`config.mk`:
```
export PLATFORM = ihp-sg13g2
export DESIGN_NAME = amp_array
export DESIGN_NICKNAME = d
export VERILOG_FILES = /design/src/rtl/amp_array_pkg.sv /design/src/rtl/amp_array_sat.sv /design/src/rtl/amp_array.sv
export SDC_FILE = /design/constraint.sdc
export NUM_CORES = 2
export LEC_CHECK = 0
export BUFFER_PORTS_ARGS = -buffer_cell sg13g2_buf_2
export CORE_AREA = 24 24 409 604
export CTS_CLUSTER_DIAMETER = 40
export DETAILED_ROUTE_END_ITERATION = 6
export DIE_AREA = 0 0 433 628
export PLACE_DENSITY = 0.44
export SLEW_MARGIN = 20
export SYNTH_ARGS = -nofsm -noshare
export SYNTH_HDL_FRONTEND = slang
export SYNTH_SLANG_ARGS = --single-unit
```
`constraint.sdc`:
```
create_clock -name clk -period 4.9 [get_ports clk]
set_input_delay 0.98 -clock clk [delete_from_list [all_inputs] [get_ports clk]]
set_output_delay 0.98 -clock clk [all_outputs]
set_load 0.005 [all_outputs]
```
`src/rtl/amp_array_pkg.sv`:
```
// amp_array_pkg: mode encoding and the fixed-point round-and-clamp helpers shared by the amplifier array.
package amp_array_pkg;
  typedef enum logic {AMP = 1'b0, GYR = 1'b1} mode_e;

  function automatic longint round_shift(longint p, int frac);
    return (p + (longint'(1) <<< (frac - 1))) >>> frac;
  endfunction

  function automatic logic out_of_range(longint p, int w, int frac);
    longint r = round_shift(p, frac);
    return r > (longint'(1) <<< (w - 1)) - 1 || r < -(longint'(1) <<< (w - 1));
  endfunction

  function automatic longint round_sat(longint p, int w, int frac);
    longint r = round_shift(p, frac);
    longint hi = (longint'(1) <<< (w - 1)) - 1;
    longint lo = -(longint'(1) <<< (w - 1));
    return r > hi ? hi : (r < lo ? lo : r);
  endfunction
endpackage

```
`src/rtl/amp_array_sat.sv`:
```
// amp_array_sat: rounds one channel's full-width product half-up and clamps it to a W-bit sample.
module amp_array_sat
  import amp_array_pkg::*;
#(
  parameter int W    = 16,
  parameter int GW   = 8,
  parameter int FRAC = 4
) (
  input  logic signed [W+GW:0] prod,
  output logic signed [W-1:0]  y,
  output logic                 sat
);
  assign y   = W'(round_sat(longint'(prod), W, FRAC));
  assign sat = out_of_range(longint'(prod), W, FRAC);
endmodule

```
`src/rtl/amp_array.sv`:
```
// amp_array: per-channel gain (AMP) or pairwise gyrator (GYR) stage with a two-deep
// stallable pipeline: products registered first, rounded/saturated samples second.
module amp_array
  import amp_array_pkg::*;
#(
  parameter int NCH  = 4,
  parameter int W    = 16,
  parameter int GW   = 8,
  parameter int FRAC = 4
) (
  input  logic                       clk,
  input  logic                       rst_n,
  input  logic                       s_valid,
  output logic                       s_ready,
  input  logic [NCH*W-1:0]           s_data,
  output logic                       m_valid,
  input  logic                       m_ready,
  output logic [NCH*W-1:0]           m_data,
  output logic [NCH-1:0]             m_sat,
  input  logic                       cfg_we,
  input  logic [$clog2(NCH)-1:0]     cfg_ch,
  input  logic [GW-1:0]              cfg_gain,
  input  logic                       mode
);
  localparam int PW = W + GW + 1;
  if (NCH < 2 || NCH % 2 != 0) begin : g_bad_nch
    $error("amp_array: NCH must be even and at least 2");
  end
  if (FRAC < 1 || FRAC >= GW) begin : g_bad_frac
    $error("amp_array: FRAC must satisfy 1 <= FRAC < GW");
  end
  logic signed [GW-1:0] gain [NCH];
  logic signed [PW-1:0] prod_c [NCH];
  logic signed [PW-1:0] prod_q [NCH];
  logic [NCH*W-1:0]     y_c;
  logic [NCH-1:0]       sat_c;
  logic                 v1;
  logic                 en;
  mode_e                md;
  assign en      = !m_valid || m_ready;
  assign s_ready = en;
  assign md      = mode_e'(mode);
  for (genvar c = 0; c < NCH; c++) begin : g_ch
    localparam int P = c ^ 1;
    logic signed [PW-1:0] g_x, x_s, p;
    assign g_x = PW'(gain[c]);
    assign x_s = PW'($signed(md == GYR ? s_data[P*W +: W] : s_data[c*W +: W]));
    assign p   = g_x * x_s;
    // negate the widened product so -(-2^(W-1)) stays representable
    assign prod_c[c] = (md == GYR && c % 2 == 0) ? -p : p;
    amp_array_sat #(.W(W), .GW(GW), .FRAC(FRAC)) u_sat (
      .prod(prod_q[c]),
      .y   (y_c[c*W +: W]),
      .sat (sat_c[c])
    );
  end
  always_ff @(posedge clk or negedge rst_n) begin
    if (!rst_n) begin
      for (int i = 0; i < NCH; i++) gain[i] <= GW'(1 << FRAC);
    end else if (cfg_we) begin
      gain[cfg_ch] <= cfg_gain;
    end
  end
  always_ff @(posedge clk or negedge rst_n) begin
    if (!rst_n) begin
      v1      <= 1'b0;
      m_valid <= 1'b0;
      m_data  <= '0;
      m_sat   <= '0;
      for (int i = 0; i < NCH; i++) prod_q[i] <= '0;
    end else if (en) begin
      v1      <= s_valid;
      m_valid <= v1;
      if (s_valid) prod_q <= prod_c;
      if (v1) begin
        m_data <= y_c;
        m_sat  <= sat_c;
      end
    end
  end
endmodule

```
==> reports/results.ini <==
[global_route]
antenna_found_initial=0
grt_max_degree=17
grt.total_usage=0.0803
first_pass_grt_wire_length_mm=261
grt_pass1_vias=37600
overflow=0

[place]
dp_cells=6326
place_area_mm2=0.0682
port_buffers=149
detailedPlacementHpwl_mm=149
pre_cts_ws_ns=-0.161
place.gp.congestion=0.505

[die]
fp.dieW_um=433
start_util=0.289
core_mm2=0.221
die-area_mm2=0.272
core.rowCount=152
taps=0
die_y_um=628
design.portCount=150

[clock_network]
clockBufferDepth=3
cts_htree_levels=5
clk_pin_slew_worst_paths_ns=0.02
hold_buffers=0
cts-root-buf=buf_16
clk_latency_ns=0.32
clock_tree_from_tritoncts=done
numClockSinks=186
cts_buffers=49

[synthesis]
syn_nets=5708
most_instantiated_library_cell_after_synthesis=nand2_1
synthDominantAreaCellType=dfrbpq_1
yosys_warnings=1
synth-seq-area-share=0.143
yosys-top-cells-area=dfrbpq_1 (14%), xnor2_1 (14%), nand2_1 (10%), o21ai_1 (8.3%), xor2_1 (4.6%)
ys_top_cells_by_count=nand2_1 (884), xnor2_1 (606), o21ai_1 (588)
postSynthRegisterBits=186
synthesis.area_per_instance_um2=11.4
synthesis.area_mm2=0.0639
synth.distinct_cells=44
top_cell_type_s_share_of_synthesized_area=0.143
ys.flop_type=dfrbpq_1
synthesized_netlist_cell_count=5628

[setup_path]
cp_data_required_time_ns=5.09
path_max_fanout=8
r2r_slack_ns=0.84
critPathArrivalTime_ns=4.79
endpoint_kind=flop
cp_common_cell=a221oi_1
critical_path.max_stage_delay_ns=0.21
worst-setup-path-type=input pin to flop
startpoint_type=input pin
crit_path_top_delay_cell=mux2_1

[run]
drv_cap=0

[finish]
final_design_area_no_fill_mm2=0.0708
num-nets-final=6490
num_antenna_cells=0
instances_no_fill=6414
flow.area_growth_from_synthesis_pct=10.7
drive_gt1_frac=0.0670

[power]
power.leakage_nw=9620
worst_vdd_drop_v=0.0494
clock_share_of_power=0.099
share_seq_of_total_power=0.161
power_report.internal_total_mw=11.3
p_per_area_mw_per_mm2=294
power.share.switching=0.459
power.net_switching_mw=9.55
power.combinational.fraction=0.740
report.power.total_mw=20.8

[sta]
timing.final.max_slew_violations=0
fanout_violations=1
final.min_clock_period_ns=4.60
setup_violations=0
finalCritPeriodShare=0.938
final-hold-violation-count=0
timing.slew.headroom=0.814
fmax_ghz=0.218
worst_clock_skew_ns=0.0306
max_slew.worst_pin.slew_ns=0.466
final.setup.worst_slack_ns=0.304

[routing]
wl_mm=174
drt_pass1_iterations=5
dr_total_vias=38800
routedWlPerCell_um=27.2
post_drt_via_cell_ratio=6.05
antenna_violating_nets_post_route=0
drt_iter0_drc=2062
drcViolationCount=0

[status]
failing_checks=max-fanout violations
run_status=finished, violations left

[min_path]
min_path_type=flop to flop

registers in the layout (all words and copies together), names as in the netlist:
signal and cells:
prod_q 84, m_data 64, g_ch.g_x 32, m_sat 4, m_valid 1, v1 1
power by group through the flow:
stage               sequential, mW  combinational [mW]  clock [mW]
finish                        3.34                15.4        2.06
floorplan                     3.16                11.3           0
global placement              3.36                15.2           0
CTS                           3.35                15.4        2.08
detailed placement            3.36                15.3           0
global route                  3.41                17.2        2.15
path summary, 6_finish.rpt:
| kind | to | from | cells after the start |
|---|---|---|---|
| max in group asynchronous | m_data[34] | rst_n | 6 |
| min in group asynchronous | m_data[59] | rst_n | 1 |
| setup reg to reg | prod_q[97] | g_ch[0].g_x[2] | 30 |
| hold / removal | m_data[63] | m_data[63] | 2 |
| hold reg to reg | m_data[63] | m_data[63] | 2 |
| setup / recovery | prod_q[20] | mode | 32 |
critical path, delay by kind of cell:
family	cells	cell delay (ns)
compound gates	11	1.34
buf+inv	10	1.07
simple gates	8	0.90
mux	2	0.37
xor+xnor	1	0.13
layout by cell type (no fill, tap or decap), types with 183 or more instances in the layout:
master,n
buf_1,1092
nand2_1,883
xnor2_1,606
o21ai_1,588
nor2_1,396
a21oi_1,262
buf_2,259
a22oi_1,238
inv_1,236
xor2_1,204
dfrbpq_1,186
and2_1,183
through the flow:
stage,TNS (ns),utilization,hold slack (ns)
detailed placement,-1.78,0.308,0.280
finish,0,0.320,0.286
floorplan,0,-,0.270
global route,-0.0293,0.320,0.297
CTS,0,0.318,0.287
global placement,-1.09,0.308,0.276
cell type report:
class / instances / area, um2
multi-input cells: 4540 / 46800
fillers: 15400 / 150000
repair buffers: 1402 / 11400
inverters: 231 / 1260
flip-flops and latches: 186 / 9110
clock inverters: 6 / 32.7
clock buffers: 49 / 2220
kinds of logic (layout without fill, tap and decap cells):
logic type,Yosys count,count (layout),share of synthesized area
simple gates,2270,2270,0.299
mux,111,111,0.0319
flops,186,186,0.143
compound gates,1349,1349,0.217
xor+xnor,810,810,0.184
buf+inv,902,1688,0.126
what timing repair did:
| item | CTS | global route |
|---|---|---|
| setup buffers | 0 | 33 |
| endpoints found under the setup margin | 0 | 19 |
| resized for setup | 0 | 24 |
metal layers:
layer / wire length (um) / global-route usage / share of wire / vias up
Metal5: 0 / 0 / 0 / -
Metal2: 96300 / 0.206 / 0.55 / 17600
Metal4: 6430 / 0.00246 / 0.037 / 0
Metal1: - / - / - / 20400
Metal3: 71600 / 0.121 / 0.41 / 850
Note: power is estimated with default switching activity, not from simulation.
